The PDK used here is IHP SG13G2 with a modified .lib file: the timing, capacitance and power values were changed, while the .lef, .gds and wire RC files are unchanged. All results below are for the modified .lib, and differ from what the original PDK gives.

==> src/rtl/barret_inv_383.sv <==
// GF(383) modular inverse by Fermat exponentiation (a^381 mod 383).
// It uses left-to-right square-and-multiply around one multiplier and an 18-bit Barrett reducer.
module barret_inv_383 #(
  parameter int Q   = 383,
  parameter int K   = 9,
  parameter int MU  = 684,
  parameter int EXP = 381
) (
  input  logic         clk,
  input  logic         rst_n,
  input  logic         in_valid,
  output logic         in_ready,
  input  logic [K-1:0] din_a,
  output logic         out_valid,
  input  logic         out_ready,
  output logic [K-1:0] dout_r,
  output logic         dout_zero
);

  localparam int PW = 2 * K;
  localparam int QW = PW + 2;
  localparam int IW = $clog2(K);
  localparam logic [K-1:0]  QK   = K'(Q);
  localparam logic [PW-1:0] QP   = PW'(Q);
  localparam logic [QW-1:0] MUW  = QW'(MU);
  localparam logic [K-1:0]  EXPV = K'(EXP);

  typedef enum logic [1:0] {S_IDLE, S_SQR, S_MUL, S_DONE} state_t;

  // Barrett: the quotient estimate undershoots by at most 2, so two corrective subtractions suffice
  function automatic logic [K-1:0] red(input logic [PW-1:0] x);
    logic [QW-1:0] q1mu;
    logic [K:0]    t;
    logic [PW-1:0] tq;
    logic [PW-1:0] r;
    q1mu = QW'(x >> (K - 1)) * MUW;
    t    = q1mu[QW-1:K+1];
    tq   = PW'(t) * QP;
    r    = x - tq;
    if (r >= QP) r = r - QP;
    if (r >= QP) r = r - QP;
    return r[K-1:0];
  endfunction

  state_t          r_state;
  logic [K-1:0]    r_a;
  logic [K-1:0]    r_acc;
  logic [IW-1:0]   r_idx;
  logic            r_zflag;

  logic [K-1:0]    w_a_prep;
  logic [K-1:0]    w_mul_op;
  logic [PW-1:0]   w_prod;
  logic [K-1:0]    w_red;

  assign w_a_prep = (din_a >= QK) ? din_a - QK : din_a;
  assign w_mul_op = (r_state == S_MUL) ? r_a : r_acc;
  assign w_prod   = PW'(r_acc) * PW'(w_mul_op);
  assign w_red    = red(w_prod);
  assign in_ready = (r_state == S_IDLE);

  always_ff @(posedge clk) begin
    if (!rst_n) begin
      r_state   <= S_IDLE;
      r_a       <= '0;
      r_acc     <= K'(1);
      r_idx     <= IW'(K - 1);
      r_zflag   <= 1'b0;
      out_valid <= 1'b0;
      dout_r    <= '0;
      dout_zero <= 1'b0;
    end else begin
      case (r_state)
        S_IDLE: begin
          if (in_valid) begin
            r_a     <= w_a_prep;
            r_zflag <= (w_a_prep == '0);
            r_acc   <= K'(1);
            r_idx   <= IW'(K - 1);
            r_state <= S_SQR;
          end
        end
        S_SQR: begin
          r_acc <= w_red;
          if (EXPV[r_idx]) begin
            r_state <= S_MUL;
          end else if (r_idx == '0) begin
            r_state <= S_DONE;
          end else begin
            r_idx <= r_idx - 1'b1;
          end
        end
        S_MUL: begin
          r_acc <= w_red;
          if (r_idx == '0) begin
            r_state <= S_DONE;
          end else begin
            r_idx   <= r_idx - 1'b1;
            r_state <= S_SQR;
          end
        end
        S_DONE: begin
          // First DONE cycle publishes the result; it is then held until the consumer takes it
          if (!out_valid) begin
            out_valid <= 1'b1;
            dout_r    <= r_acc;
            dout_zero <= r_zflag;
          end else if (out_ready) begin
            out_valid <= 1'b0;
            r_state   <= S_IDLE;
          end
        end
        default: r_state <= S_IDLE;
      endcase
    end
  end

endmodule

==> config.mk <==
export PLATFORM = ihp-sg13g2
export DESIGN_NAME = barret_inv_383
export DESIGN_NICKNAME = d
export VERILOG_FILES = /design/src/rtl/barret_inv_383.sv
export SDC_FILE = /design/constraint.sdc
export NUM_CORES = 1
export LEC_CHECK = 0
export ABC_CLOCK_PERIOD_IN_PS = 15800
export BUFFER_PORTS_ARGS = -buffer_cell sg13g2_buf_2
export CAP_MARGIN = 20
export CORE_ASPECT_RATIO = 0.6
export CORE_UTILIZATION = 46
export CTS_BUF_LIST = sg13g2_buf_16
export CTS_CLUSTER_SIZE = 6
export DETAILED_ROUTE_END_ITERATION = 6
export LIB_FILES = /design/modified/sg13g2_stdcell_typ_1p20V_25C.lib
export PLACE_DENSITY = 0.68
export SLEW_MARGIN = 10
export SYNTH_ARGS = -nofsm -noshare
export SYNTH_HDL_FRONTEND = slang
export SYNTH_SLANG_ARGS = --single-unit
==> constraint.sdc <==
create_clock -name clk -period 15.8 [get_ports clk]
set_input_delay 0.79 -clock clk [delete_from_list [all_inputs] [get_ports clk]]
set_output_delay 0.79 -clock clk [all_outputs]
set_load 0.03 [all_outputs]
==> ihp-sg13g2_excerpts/config.mk <==
# Excerpt of ihp-sg13g2/config.mk
# The design's config.mk overrides what is set with ?=.
export DONT_USE_CELLS += \
sg13g2_lgcp_1 \
sg13g2_sighold \
sg13g2_slgcp_1 \
sg13g2_dfrbp_2
export MIN_ROUTING_LAYER    ?= Metal2
export MAX_ROUTING_LAYER    ?= Metal5
==> ihp-sg13g2_excerpts/tech.lef <==
# Excerpt of ihp-sg13g2/lef/sg13g2_tech.lef
LAYER Metal2
  TYPE ROUTING ;
  DIRECTION VERTICAL ;
  PITCH 0.48 ;
  WIDTH 0.20 ;
END Metal2
LAYER Metal3
  TYPE ROUTING ;
  DIRECTION HORIZONTAL ;
  PITCH 0.42 ;
  WIDTH 0.20 ;
END Metal3
LAYER Metal4
  TYPE ROUTING ;
  DIRECTION VERTICAL ;
  PITCH 0.48 ;
  WIDTH 0.20 ;
END Metal4
LAYER Metal5
  TYPE ROUTING ;
  DIRECTION HORIZONTAL ;
  PITCH 0.42 ;
  WIDTH 0.20 ;
END Metal5
# Excerpt of ihp-sg13g2/lef/sg13g2_stdcell.lef
SITE CoreSite
  CLASS CORE ;
  SIZE 0.48 BY 3.78 ;
END CoreSite
==> ihp-sg13g2_excerpts/setRC.tcl <==
# Excerpt of ihp-sg13g2/setRC.tcl
# Resistance in kohm and capacitance in pF, per um of wire. Final timing uses extracted values instead.
set_layer_rc -layer Metal2 -resistance 2.53519E-03 -capacitance 1.69121E-04
set_layer_rc -layer Metal3 -resistance 1.54329E-03 -capacitance 1.82832E-04
set_layer_rc -layer Metal4 -resistance 6.31424E-04 -capacitance 1.66454E-04
set_layer_rc -layer Metal5 -resistance 6.84051E-04 -capacitance 8.57431E-05
set_wire_rc -signal -resistance 2.07259E-03 -capacitance 1.73072E-04
set_wire_rc -clock -resistance 2.48603E-03 -capacitance 1.44812E-04
==> ihp-sg13g2_excerpts/modified/cells.lib <==
/* modified .lib (not the original values) */
/* An excerpt, not the whole library; the values are the modified ones that the flow read. Cells:
   for some kinds of gate, the type with the most total area after synthesis. It also covers part of
   the worst setup path after synthesis. Delay tables are given for some arcs of that path, cut to
   the rows and columns near its slews and loads. Of an arc's conditions, only those that set its
   delay on the path are kept. Further tables are examples, with their first few index points only.
   Other cells, attributes and tables are omitted. */
/* /design/modified/sg13g2_stdcell_typ_1p20V_25C.lib (modified) */
library (sg13g2_stdcell_typ_1p20V_25C) {
  delay_model : table_lookup;
  capacitive_load_unit (1,pf);
  leakage_power_unit : "1pW";
  time_unit : "1ns";
  voltage_unit : "1V";
  input_threshold_pct_fall : 50;
  input_threshold_pct_rise : 50;
  nom_voltage : 1.2;
  output_threshold_pct_fall : 50;
  output_threshold_pct_rise : 50;
  slew_lower_threshold_pct_fall : 20;
  slew_lower_threshold_pct_rise : 20;
  slew_upper_threshold_pct_fall : 80;
  slew_upper_threshold_pct_rise : 80;
  power_lut_template (POWER_7x7ds1) {
    variable_1 : input_transition_time;
    variable_2 : total_output_net_capacitance;
  }
  lu_table_template (TIMING_DELAY_7x7ds1) {
    variable_1 : input_net_transition;
    variable_2 : total_output_net_capacitance;
  }
  power_lut_template (passive_POWER_7x1ds1) {
    variable_1 : input_transition_time;
  }
  cell (sg13g2_a21oi_1) {
    area : 9.072;
    cell_leakage_power : 100.74;
    pin (Y) {
      direction : "output";
      function : "!((A1*A2)+B1)";
      max_capacitance : 0.3;
      timing () {
        related_pin : "A1";
        timing_sense : negative_unate;
        timing_type : combinational;
        cell_rise (TIMING_DELAY_7x7ds1) {
          index_1 ("0.0186, 0.0966, 0.174");
          index_2 ("0.001, 0.0234, 0.039");
          values ( \
            "0.0670816, 0.255545, 0.384292", \
            "0.103886, 0.301962, 0.431315", \
            "0.124033, 0.340986, 0.471986" \
          );
        }
      }
    }
    pin (A1) {
      direction : "input";
      capacitance : 0.00262211;
    }
    pin (A2) {
      direction : "input";
      capacitance : 0.00265306;
    }
    pin (B1) {
      direction : "input";
      capacitance : 0.00250411;
    }
  }
  cell (sg13g2_and2_1) {
    area : 9.072;
    cell_leakage_power : 119.721;
    pin (X) {
      direction : "output";
      function : "(A*B)";
      max_capacitance : 0.3;
    }
    pin (A) {
      direction : "input";
      capacitance : 0.00269511;
    }
    pin (B) {
      direction : "input";
      capacitance : 0.00268829;
    }
  }
  cell (sg13g2_and2_2) {
    area : 10.8864;
    pin (X) {
      direction : "output";
      function : "(A*B)";
      max_capacitance : 0.6;
      timing () {
        related_pin : "B";
        timing_sense : positive_unate;
        timing_type : combinational;
        cell_rise (TIMING_DELAY_7x7ds1) {
          index_1 ("0.0186, 0.0966");
          index_2 ("0.001, 0.0468");
          values ( \
            "0.0924284, 0.175713", \
            "0.128385, 0.212425" \
          );
        }
      }
    }
    pin (A) {
      direction : "input";
      capacitance : 0.00269096;
    }
    pin (B) {
      direction : "input";
      capacitance : 0.00270641;
    }
  }
  cell (sg13g2_buf_1) {
    area : 7.2576;
    cell_leakage_power : 63.9839;
    pin (X) {
      direction : "output";
      function : "A";
      max_capacitance : 0.3;
    }
    pin (A) {
      direction : "input";
      capacitance : 0.00210495;
    }
  }
  cell (sg13g2_buf_8) {
    area : 23.5872;
    pin (X) {
      direction : "output";
      function : "A";
      max_capacitance : 2.4;
      timing () {
        related_pin : "A";
        timing_sense : positive_unate;
        timing_type : combinational;
        cell_rise (TIMING_DELAY_7x7ds1) {
          index_1 ("0.0966, 0.174");
          index_2 ("0.001, 0.1872");
          values ( \
            "0.153633, 0.27502", \
            "0.193973, 0.31858" \
          );
        }
      }
    }
    pin (A) {
      direction : "input";
      capacitance : 0.00796618;
    }
  }
  cell (sg13g2_dfrbpq_1) {
    area : 48.9888;
    cell_leakage_power : 566.673;
    pin (Q) {
      direction : "output";
      function : "IQ";
      max_capacitance : 0.3;
      timing () {
        related_pin : "CLK";
        timing_sense : non_unate;
        timing_type : rising_edge;
        cell_rise (TIMING_DELAY_7x7ds1) {
          index_1 ("0.0186, 0.0966");
          index_2 ("0.001, 0.0234");
          values ( \
            "0.234468, 0.332334", \
            "0.290824, 0.389553" \
          );
        }
      }
    }
    pin (CLK) {
      direction : "input";
      capacitance : 0.00221574;
      internal_power () {
        rise_power (passive_POWER_7x1ds1) {
          index_1 ("0.0186, 0.0966");
          values ( \
            "0.00773276, 0.00746235" \
          );
        }
      }
    }
    pin (D) {
      direction : "input";
      capacitance : 0.0011357;
    }
    pin (RESET_B) {
      direction : "input";
      capacitance : 0.00406933;
    }
    ff (IQ,IQN) {
      clear : "RESET_B'";
      clocked_on : "CLK";
      next_state : "D";
    }
  }
  cell (sg13g2_inv_1) {
    area : 5.4432;
    cell_leakage_power : 56.7029;
    pin (Y) {
      direction : "output";
      function : "!(A)";
      max_capacitance : 0.3;
      timing () {
        related_pin : "A";
        timing_sense : negative_unate;
        timing_type : combinational;
        cell_rise (TIMING_DELAY_7x7ds1) {
          index_1 ("0.0186, 0.0966");
          index_2 ("0.001, 0.0234");
          values ( \
            "0.034343, 0.141778", \
            "0.0665218, 0.212723" \
          );
        }
      }
    }
    pin (A) {
      direction : "input";
      capacitance : 0.00263805;
    }
  }
  cell (sg13g2_mux2_1) {
    area : 18.144;
    cell_leakage_power : 231.559;
    pin (X) {
      direction : "output";
      function : "(!S*A0)+(S*A1)";
      max_capacitance : 0.3;
      timing () {
        related_pin : "S";
        timing_sense : negative_unate;
        timing_type : combinational;
        when : "(A0 * !A1)";
        cell_fall (TIMING_DELAY_7x7ds1) {
          index_1 ("0.0186, 0.0966, 0.174");
          index_2 ("0.001, 0.0234");
          values ( \
            "0.151082, 0.223106", \
            "0.187471, 0.259417", \
            "0.21066, 0.282477" \
          );
        }
      }
    }
    pin (A0) {
      direction : "input";
      capacitance : 0.00300299;
    }
    pin (A1) {
      direction : "input";
      capacitance : 0.00311538;
    }
    pin (S) {
      direction : "input";
      capacitance : 0.00545433;
    }
  }
  cell (sg13g2_nand2_1) {
    area : 7.2576;
    cell_leakage_power : 91.8075;
    pin (Y) {
      direction : "output";
      function : "!(A*B)";
      max_capacitance : 0.3;
      timing () {
        related_pin : "A";
        timing_sense : negative_unate;
        timing_type : combinational;
        cell_rise (TIMING_DELAY_7x7ds1) {
          index_1 ("0.0186, 0.0966");
          index_2 ("0.001, 0.0234");
          values ( \
            "0.0247626, 0.0946777", \
            "0.0476391, 0.141169" \
          );
        }
      }
      internal_power () {
        related_pin : "B";
        rise_power (POWER_7x7ds1) {
          index_1 ("0.0186, 0.0966, 0.174");
          index_2 ("0.001, 0.0234, 0.039");
          values ( \
            "0.00140025, 0.00150616, 0.00148844", \
            "0.00129074, 0.00140844, 0.00141217", \
            "0.00137425, 0.00136417, 0.00139081" \
          );
        }
      }
    }
    pin (A) {
      direction : "input";
      capacitance : 0.00268391;
    }
    pin (B) {
      direction : "input";
      capacitance : 0.00276965;
    }
  }
  cell (sg13g2_nor2_1) {
    area : 7.2576;
    cell_leakage_power : 87.8989;
    pin (Y) {
      direction : "output";
      function : "!(A+B)";
      max_capacitance : 0.3;
    }
    pin (A) {
      direction : "input";
      capacitance : 0.00288865;
    }
    pin (B) {
      direction : "input";
      capacitance : 0.00277311;
    }
  }
  cell (sg13g2_nor2b_2) {
    area : 12.7008;
    pin (Y) {
      direction : "output";
      function : "!(A+!B_N)";
      max_capacitance : 0.6;
      timing () {
        related_pin : "B_N";
        timing_sense : positive_unate;
        timing_type : combinational;
        cell_rise (TIMING_DELAY_7x7ds1) {
          index_1 ("0.0186, 0.0966");
          index_2 ("0.001, 0.0468");
          values ( \
            "0.139046, 0.378748", \
            "0.206354, 0.446265" \
          );
        }
      }
    }
    pin (A) {
      direction : "input";
      capacitance : 0.00538807;
    }
    pin (B_N) {
      direction : "input";
      capacitance : 0.00254645;
    }
  }
  cell (sg13g2_o21ai_1) {
    area : 9.072;
    cell_leakage_power : 70.9184;
    pin (Y) {
      direction : "output";
      function : "!((A1+A2)*B1)";
      max_capacitance : 0.3;
      timing () {
        related_pin : "A2";
        timing_sense : negative_unate;
        timing_type : combinational;
        cell_fall (TIMING_DELAY_7x7ds1) {
          index_1 ("0.0186, 0.0966");
          index_2 ("0.001, 0.0234, 0.039");
          values ( \
            "0.0578039, 0.196499, 0.290854", \
            "0.0919714, 0.248049, 0.343623" \
          );
        }
      }
    }
    pin (A1) {
      direction : "input";
      capacitance : 0.00364127;
    }
    pin (A2) {
      direction : "input";
      capacitance : 0.00360785;
    }
    pin (B1) {
      direction : "input";
      capacitance : 0.0034664;
    }
  }
  cell (sg13g2_or2_1) {
    area : 9.072;
    cell_leakage_power : 102.257;
    pin (X) {
      direction : "output";
      function : "(A+B)";
      max_capacitance : 0.3;
      timing () {
        related_pin : "B";
        timing_sense : positive_unate;
        timing_type : combinational;
        cell_fall (TIMING_DELAY_7x7ds1) {
          index_1 ("0.0186, 0.0966");
          index_2 ("0.001, 0.0234");
          values ( \
            "0.152249, 0.266907", \
            "0.208819, 0.325009" \
          );
        }
      }
    }
    pin (A) {
      direction : "input";
      capacitance : 0.00199969;
    }
    pin (B) {
      direction : "input";
      capacitance : 0.00186067;
    }
  }
  cell (sg13g2_tiehi) {
    area : 7.2576;
    cell_leakage_power : 56.9048;
    pin (L_HI) {
      direction : "output";
      function : "1";
    }
  }
  cell (sg13g2_xnor2_1) {
    area : 14.5152;
    cell_leakage_power : 165.552;
    pin (Y) {
      direction : "output";
      function : "!(A^B)";
      max_capacitance : 0.3;
      timing () {
        related_pin : "B";
        timing_sense : positive_unate;
        timing_type : combinational;
        when : "A";
        cell_rise (TIMING_DELAY_7x7ds1) {
          index_1 ("0.0186, 0.0966, 0.174, 0.3294, 0.6408");
          index_2 ("0.001, 0.0234");
          values ( \
            "0.11368, 0.225276", \
            "0.167553, 0.281666", \
            "0.203204, 0.31881", \
            "0.253561, 0.373337", \
            "0.323691, 0.454656" \
          );
        }
      }
      timing () {
        related_pin : "B";
        timing_sense : non_unate;
        timing_type : combinational;
        cell_rise (TIMING_DELAY_7x7ds1) {
          index_1 ("0.0186, 0.0966, 0.174, 0.3294, 0.6408");
          index_2 ("0.001, 0.0234");
          values ( \
            "0.0787238, 0.300951", \
            "0.125983, 0.361092", \
            "0.155622, 0.41833", \
            "0.195737, 0.518532", \
            "0.250221, 0.67212" \
          );
        }
      }
      internal_power () {
        related_pin : "B";
        rise_power (POWER_7x7ds1) {
          index_1 ("0.0186, 0.0966, 0.174");
          index_2 ("0.001, 0.0234");
          values ( \
            "0.00723874, 0.00720866", \
            "0.0069319, 0.00707536", \
            "0.00693698, 0.00708804" \
          );
        }
      }
    }
    pin (A) {
      direction : "input";
      capacitance : 0.00539692;
    }
    pin (B) {
      direction : "input";
      capacitance : 0.00488478;
    }
  }
}
Results with the modified .lib:
==> After elaboration in Yosys (flattened, before gate mapping) <==
Memory sizes are Yosys's and may differ from the RTL's. A register that Yosys moved wholly into a read port is not among the register bits.
Index checks and enable logic that the tools add are counted.
{ "classes": {"multipliers": 3, "bitwise": 1, "n_lt_le_gt_ge": 4, "shift": 0, "div_mod_pow": 0, "n_reduce_logical": 11, "muxes": 22, "n_addsub": 5, "n_eq_ne": 8} }
{ "ops": {"columns": ["op", "n"], "rows": [
  ["18-bit by 9-bit greater-or-equal comparator with 1-bit output (second input constant)", 2],
  ["9-bit two-way mux", 4],
  ["4-bit two-way mux", 5],
  ["10-bit by 8-bit multiplier with 18-bit output (second input constant)", 1],
  ["10-bit by 9-bit multiplier with 18-bit output (second input constant)", 1],
  ["9-bit by 9-bit multiplier with 18-bit output", 1],
  ["18-bit two-way mux", 1],
  ["9-bit one-hot mux with 2 select lines", 1],
  ["18-bit subtractor", 1],
  ["18-bit by 9-bit subtractor with 18-bit output (second input constant)", 1],
  ["9-bit subtractor (second input constant)", 2],
  ["2-bit two-way mux", 6],
  ["4-bit one-hot mux with 3 select lines", 1],
  ["9-bit greater-or-equal comparator (second input constant)", 1],
  ["9-bit zero test", 1],
  ["2-bit inequality test (second input constant)", 4],
  ["2-bit one-hot mux with 4 select lines", 1],
  ["2-bit AND reduction", 3],
  ["4-bit by 5-bit less-than comparator with 1-bit output (second input constant)", 1],
  ["2-bit == test (second input constant)", 2],
  ["4-bit zero test", 1],
  ["4-bit AND reduction", 1],
  ["4-bit by 1-bit subtractor with 4-bit output (second input constant)", 1],
  ["1-bit two-way mux", 3],
  ["other kinds (8)", 8]
]} }
{ "totals": {"mem_count": 1, "register_bits": 36, "latch_bits": 0, "in_bits": 13, "mem_bits_ro": 16, "out_inout_bits": 12, "mem_bits_rw": 0} }
{ "mem_list": {"columns": ["memory", "depth", "width", "read_ports", "rd_ports_with_merged_regs", "write_ports", "line_no", "source"], "rows": [
  ["(name not given)", 16, 1, 1, 1, 0, "85", "if (EXPV[r_idx]) begin"]
]} }

==> Depth between registers and ports, before layout <==
{ "depth": {"depth_word": 11, "depth_mapped": 61} }

==> Worst setup path after synthesis <==
Ideal clock, no wire load.
{ "synth_path": {"kind": "register to register", "start": "reg r_state[1]", "end": "reg r_acc[1]", "t_arrival_ns": 10.792, "slack_ns": 4.799, "required_time_ns": 15.591, "path_stages_with_launch": 54, "path_cell_list": "dfrbpq_1 > buf_16 > nor2b_2 > buf_8 > buf_4 > mux2_1 > or2_1 > o21ai_1 > buf_2 > xnor2_1 > xnor2_1 > xnor2_1 > xnor2_1 > a22oi_1 > nor4_2 > a221oi_1 > buf_4 > or4_1 > [... 18 more ...] > buf_2 > or3_1 > buf_2 > and2_1 > xnor2_1 > xnor2_1 > xnor2_1 > xnor2_1 > xnor2_1 > xnor2_1 > xnor2_1 > o21ai_1 > o21ai_1 > buf_8 > and2_2 > o21ai_1 > xnor2_1 > o21ai_1"} }
{ "synth_between": {"elab_chain_len": 11} }
{ "synth_lines": {"columns": ["element", "line_no", "source"], "rows": [
  ["start, declared", "45", "state_t r_state;"],
  ["start signal, assigned", "64", "r_state <= S_IDLE;"],
  ["start signal, assigned", "80", "r_state <= S_SQR;"],
  ["start signal, assigned", "86", "r_state <= S_MUL;"],
  ["2-bit == test", "57, 73", null],
  ["9-bit two-way mux", "57", "assign w_mul_op = (r_state == S_MUL) ? r_a : r_acc;"],
  ["9-bit by 9-bit multiplier with 18-bit output", "58", "assign w_prod = PW'(r_acc) * PW'(w_mul_op);"],
  ["10-bit by 8-bit multiplier with 18-bit output", "36", "q1mu = QW'(x >> (K - 1)) * MUW;"],
  ["10-bit by 9-bit multiplier with 18-bit output", "38", "tq = PW'(t) * QP;"],
  ["18-bit subtractor", "39", "r = x - tq;"],
  ["18-bit by 9-bit subtractor with 18-bit output / 18-bit by 9-bit greater-or-equal comparator with 1-bit output (equally long branches)", "40", "if (r >= QP) r = r - QP;"],
  ["18-bit two-way mux", "40", null],
  ["18-bit by 9-bit greater-or-equal comparator with 1-bit output / 9-bit subtractor (equally long branches)", "41", "if (r >= QP) r = r - QP;"],
  ["9-bit two-way mux", "41", null],
  ["9-bit one-hot mux with 2 select lines", "73", "case (r_state)"],
  ["end signal, assigned", "84", "r_acc <= w_red;"],
  ["end signal, assigned", "94", "r_acc <= w_red;"],
  ["end, declared", "47", "logic [K-1:0] r_acc;"]
]} }
Several ways; a longest one is shown, not always the timed one.
A chain may end at the register's enable or synchronous reset.

==> Worst setup path in the final report <==
Same ends and word-level chain as after synthesis.

==> Cells and area after synthesis, for the excerpt's cell types <==
{ "synth_cell_usage": {"columns": ["cell", "n", "area_um2"], "rows": [
  ["xnor2_1", 198, 2874.0],
  ["nand2_1", 271, 1966.8],
  ["dfrbpq_1", 37, 1812.6],
  ["o21ai_1", 188, 1705.5],
  ["mux2_1", 85, 1542.2],
  ["a21oi_1", 125, 1134.0],
  ["buf_1", 152, 1103.2],
  ["nor2_1", 137, 994.3],
  ["and2_1", 78, 707.6],
  ["or2_1", 36, 326.6],
  ["inv_1", 58, 315.7],
  ["buf_8", 8, 188.7],
  ["nor2b_2", 1, 12.7],
  ["and2_2", 1, 10.9],
  ["tiehi", 1, 7.3],
  ["types not in the excerpt (28)", 639, 7411.7],
  ["total", 2015, 22113.8]
]} }

==> Slew, load and delay along the worst setup path after synthesis <==
Ideal clock, no wire load.
{ "synth_launch": {"kind": "register to register", "launch_clk_at_ns": 0.0000} }
{ "synth_arcs": {"columns": ["cell", "pins", "edges", "in_slew_ns", "load_pF", "cell_delay_ns", "t_out_ns"], "rows": [
  ["dfrbpq_1", "CLK -> Q", "rise -> rise", 0.0000, 0.0161, 0.2870, 0.2870],
  ["buf_16", "A -> X", "rise -> rise", 0.1128, 0.0250, 0.1698, 0.4568],
  ["nor2b_2", "B_N -> Y", "rise -> rise", 0.0405, 0.0081, 0.1951, 0.6519],
  ["buf_8", "A -> X", "rise -> rise", 0.1015, 0.0417, 0.1828, 0.8347],
  ["buf_4", "A -> X", "rise -> rise", 0.0614, 0.0496, 0.2195, 1.0541],
  ["mux2_1", "S -> X", "rise -> fall", 0.1088, 0.0093, 0.2178, 1.2720],
  ["or2_1", "B -> X", "fall -> fall", 0.0585, 0.0034, 0.1934, 1.4654],
  ["o21ai_1", "B1 -> Y", "fall -> rise", 0.0527, 0.0025, 0.0622, 1.5275],
  ["buf_2", "A -> X", "rise -> rise", 0.1038, 0.0158, 0.1948, 1.7223],
  ["xnor2_1", "B -> Y", "rise -> rise", 0.0764, 0.0099, 0.2060, 1.9282],
  ["xnor2_1", "B -> Y", "rise -> rise", 0.1962, 0.0185, 0.3734, 2.3016],
  ["xnor2_1", "B -> Y", "rise -> rise", 0.3338, 0.0054, 0.2783, 2.5799],
  ["[... 30 more ...]", null, null, null, null, null, null],
  ["xnor2_1", "B -> Y", "rise -> rise", 0.2713, 0.0049, 0.2553, 8.7427],
  ["xnor2_1", "B -> Y", "rise -> rise", 0.1847, 0.0115, 0.2838, 9.0265],
  ["xnor2_1", "A -> Y", "rise -> rise", 0.2437, 0.0090, 0.2773, 9.3038],
  ["xnor2_1", "A -> Y", "rise -> rise", 0.2097, 0.0049, 0.2412, 9.5450],
  ["xnor2_1", "B -> Y", "rise -> rise", 0.1697, 0.0113, 0.2741, 9.8191],
  ["o21ai_1", "B1 -> Y", "rise -> fall", 0.2366, 0.0034, 0.1236, 9.9427],
  ["o21ai_1", "B1 -> Y", "fall -> rise", 0.0989, 0.0081, 0.1197, 10.0624],
  ["buf_8", "A -> X", "rise -> rise", 0.1718, 0.0206, 0.2059, 10.2683],
  ["and2_2", "B -> X", "rise -> rise", 0.0510, 0.0062, 0.1168, 10.3851],
  ["o21ai_1", "A2 -> Y", "rise -> fall", 0.0366, 0.0049, 0.0903, 10.4754],
  ["xnor2_1", "B -> Y", "fall -> fall", 0.0808, 0.0034, 0.1795, 10.6549],
  ["o21ai_1", "A2 -> Y", "fall -> rise", 0.1133, 0.0011, 0.1371, 10.7920]
]} }
{ "synth_path_end": {"t_arrival_ns": 10.7920, "required_time_ns": 15.5907, "slack_ns": 4.7987} }

Results with the modified .lib:
==> summary.md <==
| Metric | Value |
|---|---|
| Syn Area/Cell | `11.0 sq um` |
| Ratio of cells with drive above 1 in the final layout | `0.0336` |
| Pre-Repair DR Iteration Count | `5` |
| DIE AREA | `65,200 sq um` |
| Slew margin rel. | `0.653` |
| Clk slew on worst S/H paths | `0.04 ns` |
| Clock Latency Late Sink | `0.28 ns` |
| CTS Buf Count | `9` |
| Hold Path Sink | `r_zflag$_SDFFE_PN0P_` |
| Hold Crit Start | `r_zflag$_SDFFE_PN0P_` |
| I/O pin cnt | `25` |
| CP max stage delay | `0.74 ns` |
| Tot Pwr | `0.00176 W` |
| Netlist area before placement | `22,100 sq um` |
| Total GRT Usage | `0.0946` |
| Detailed Route Iter0 Violations | `806` |
| Max-fanout violation count | `0` |
| Cells after DPL | `1,922` |
| CP Capture Type | `flip-flop` |
| Residual DRC | `0` |
| Fraction of post-synthesis cell area in the top cell type by area | `0.130` |
| VDD IR max | `3.11 mV` |
| Max-slew violations | `0` |
| Die Span X | `318 microns` |
| Nets | `1,976` |
| Final count of negative-setup-slack endpoints | `0` |
| FILL cells | `3,047` |
| First-pass GRT wire length | `77.1 mm` |
| Outcome | `completed` |
| FMAX | `67.6 MHz` |
| Static leakage | `1590 nW` |
| Synth warnings | `1` |
| Post-DP HPWL | `39.8 mm` |
| Yosys reg bits | `37` |
| Critical Path AT | `14.87 ns` |
| Worst Clk Skew | `0.00411 ns` |
| Most frequent cells in the layout | `271 x nand2_1, 198 x xnor2_1, 188 x o21ai_1` |
| Vias/cell | `6.66` |
| Crit Path Max Fanout | `8` |
| Startpoint types | `flip-flop` |
| Register area share after synthesis | `0.0820` |
| Commonest non-fill, non-tap cell in the layout | `nand2_1` |
| Via Count | `13.1k` |
| Yosys top cell by area | `xnor2_1` |
| I/O Buffers | `24` |
| Final std cells w/o fill | `1,964` |
| Max-cap violations | `0` |
| Die Ht | `205 microns` |
| Final Hold Viols | `0` |
| Initial antenna violation count | `0` |
| Clk sinks | `37` |
| Syn-to-layout area delta | `-2.09%` |
| Routed WL per cell | `24.5 microns` |
| Antenna-violating nets left | `0` |
| Worst path most repeated cell | `xnor2_1` |
| Worst path slowest cell | `a221oi_1` |
| Tap Cells | `0` |
| Worst hold slack | `0.491 ns` |
| RD Place Congestion | `0.536` |
| Clock Tree Buf Depth | `2` |
| Synth area leaders | `xnor2_1 13%, nand2_1 8.9%, dfrbpq_1 8.2%` |
| Worst slew pin tran | `0.869 ns` |
| Worst hold-check path type | `flip-flop to flip-flop` |
| # rows | `44` |
| Reg-to-reg endpoint | `r_acc[1]$_SDFFE_PN0P_` |
| R2r worst-path depth | `45` |
| R2r setup slk | `1.0 ns` |
| Initial Utilization | `0.470` |
| Required time of the worst setup path | `15.87 ns` |
| CTS tree | `done` |
| CP Class | `flip-flop to flip-flop` |
| Largest net degree at the start of global routing | `9` |
| H-tree depth | `3` |
| Clock root buffer | `buf_16` |
| WHS Path Cells | `2` |
| Tcrit/Tclk final | `0.937` |
| Core ar. | `47,000 sq um` |
| WL final | `48.1 mm` |
| Vias in the first global route | `12.7k` |
| Synth Instances | `2,015` |
| Post-synth cell types | `43` |
| Number of diodes | `0` |
| Period minus WS final | `14.80 ns` |
| Pwr Density | `81.1 nW/um^2` |
| RR Startpoint | `r_state[1]$_SDFFE_PN0P_` |
| Global route total overflow | `0` |
## cells by family (layout without fill, tap and decap cells)
logic type      Yosys count  in the layout  share of synthesized area
compound gates          490            490                      0.231
simple gates            817            817                      0.320
buf+inv                 324            237                      0.125
xor+xnor                259            259                      0.170
other cells               1             37                   0.000328
mux                      87             87                     0.0724
flops                    37             37                     0.0820
## stage by stage
stage | utilization | area (sq um) | setup TNS, ns | setup WS, ns
after floorplan | - | 22400 | 0 | 4.80
after global placement | 0.446 | 21000 | 0 | 1.13
after detailed placement | 0.446 | 21000 | 0 | 0.845
after CTS | 0.455 | 21400 | 0 | 0.723
after global routing | 0.460 | 21700 | -0.0165 | -0.0165
final | 0.460 | 21700 | 0 | 0.999
## sequential cells by signal (all words and copies together) (netlist names), named ones only
name,cells
dout_r,9
r_a,9
r_acc,9
r_idx,4
r_state,2
dout_zero,1
out_valid,1
r_zflag,1
## layout make-up
type	instances	area [sq um]	share of cell area
inverters	59	323	0.0149
multi-input cells	1653	17500	0.810
tie cells	37	269	0.0124
clock buffers	9	408	0.0189
repair buffers	166	1290	0.0597
flip-flops and latches	37	1810	0.0837
clock inverters	3	16.3	0.000754
## synth_stat cells (all sizes together)
cell type / number
and2: 79
a221oi: 53
nor3: 45
o21ai: 188
xor2: 61
nor2: 140
nand2: 273
tiehi: 1
or2: 36
inv: 59
or4: 6
buf: 265
nand4: 20
nand3: 77
xnor2: 198
nand2b: 41
a22oi: 52
nor4: 17
or3: 14
nor2b: 28
mux4: 1
and3: 20
a21oi: 130
dfrbpq: 37
mux2: 86
a21o: 67
and4: 11
nand3b: 10
## critical path, delay by kind of cell (launching register included)
kind                   cells  cell delay [ns]
flip-flops                 1             0.39
buffers and inverters      7             2.67
multiplexers               1             0.23
AND/OR/NAND/NOR            8             2.34
XOR/XNOR                  15             5.38
AO/OA/AOI/OAI             14             3.61
## per-layer routing
metal | routed length, microns | track usage | vias up
Metal1 | - | - | 6655
Metal2 | 20600 | 0.190 | 5982
Metal3 | 25700 | 0.185 | 414
Metal4 | 1550 | 0.0000667 | 24
Metal5 | 291 | 0.00126 | -
## worst max-delay path by stage
stage                                        from                     to  slack, ns  depth (start not counted)
after detailed placement  r_state[1]$_SDFFE_PN0P_  r_acc[1]$_SDFFE_PN0P_       0.84                         42
after floorplan           r_state[1]$_SDFFE_PN0P_  r_acc[1]$_SDFFE_PN0P_       4.80                         53
after CTS                 r_state[1]$_SDFFE_PN0P_  r_acc[1]$_SDFFE_PN0P_       0.72                         42
final                     r_state[1]$_SDFFE_PN0P_  r_acc[1]$_SDFFE_PN0P_        1.0                         45
after global placement    r_state[1]$_SDFFE_PN0P_  r_acc[1]$_SDFFE_PN0P_       1.13                         42
after global routing      r_state[1]$_SDFFE_PN0P_  r_acc[1]$_SDFFE_PN0P_      -0.02                         45
## power by group
part           switching (W)  total (W)  internal [W]
logic               0.000944    0.00154      0.000593
registers         0.00000758   0.000107     0.0000992
clock network      0.0000301   0.000112     0.0000801
total               0.000982    0.00176      0.000773
## timing repair
action,CTS,global route
hold buffers,0,0
gates resized for setup,0,1
setup buffers,0,30
setup endpoints to repair,0,9
No activity file was read; power rests on OpenSTA's default activity.
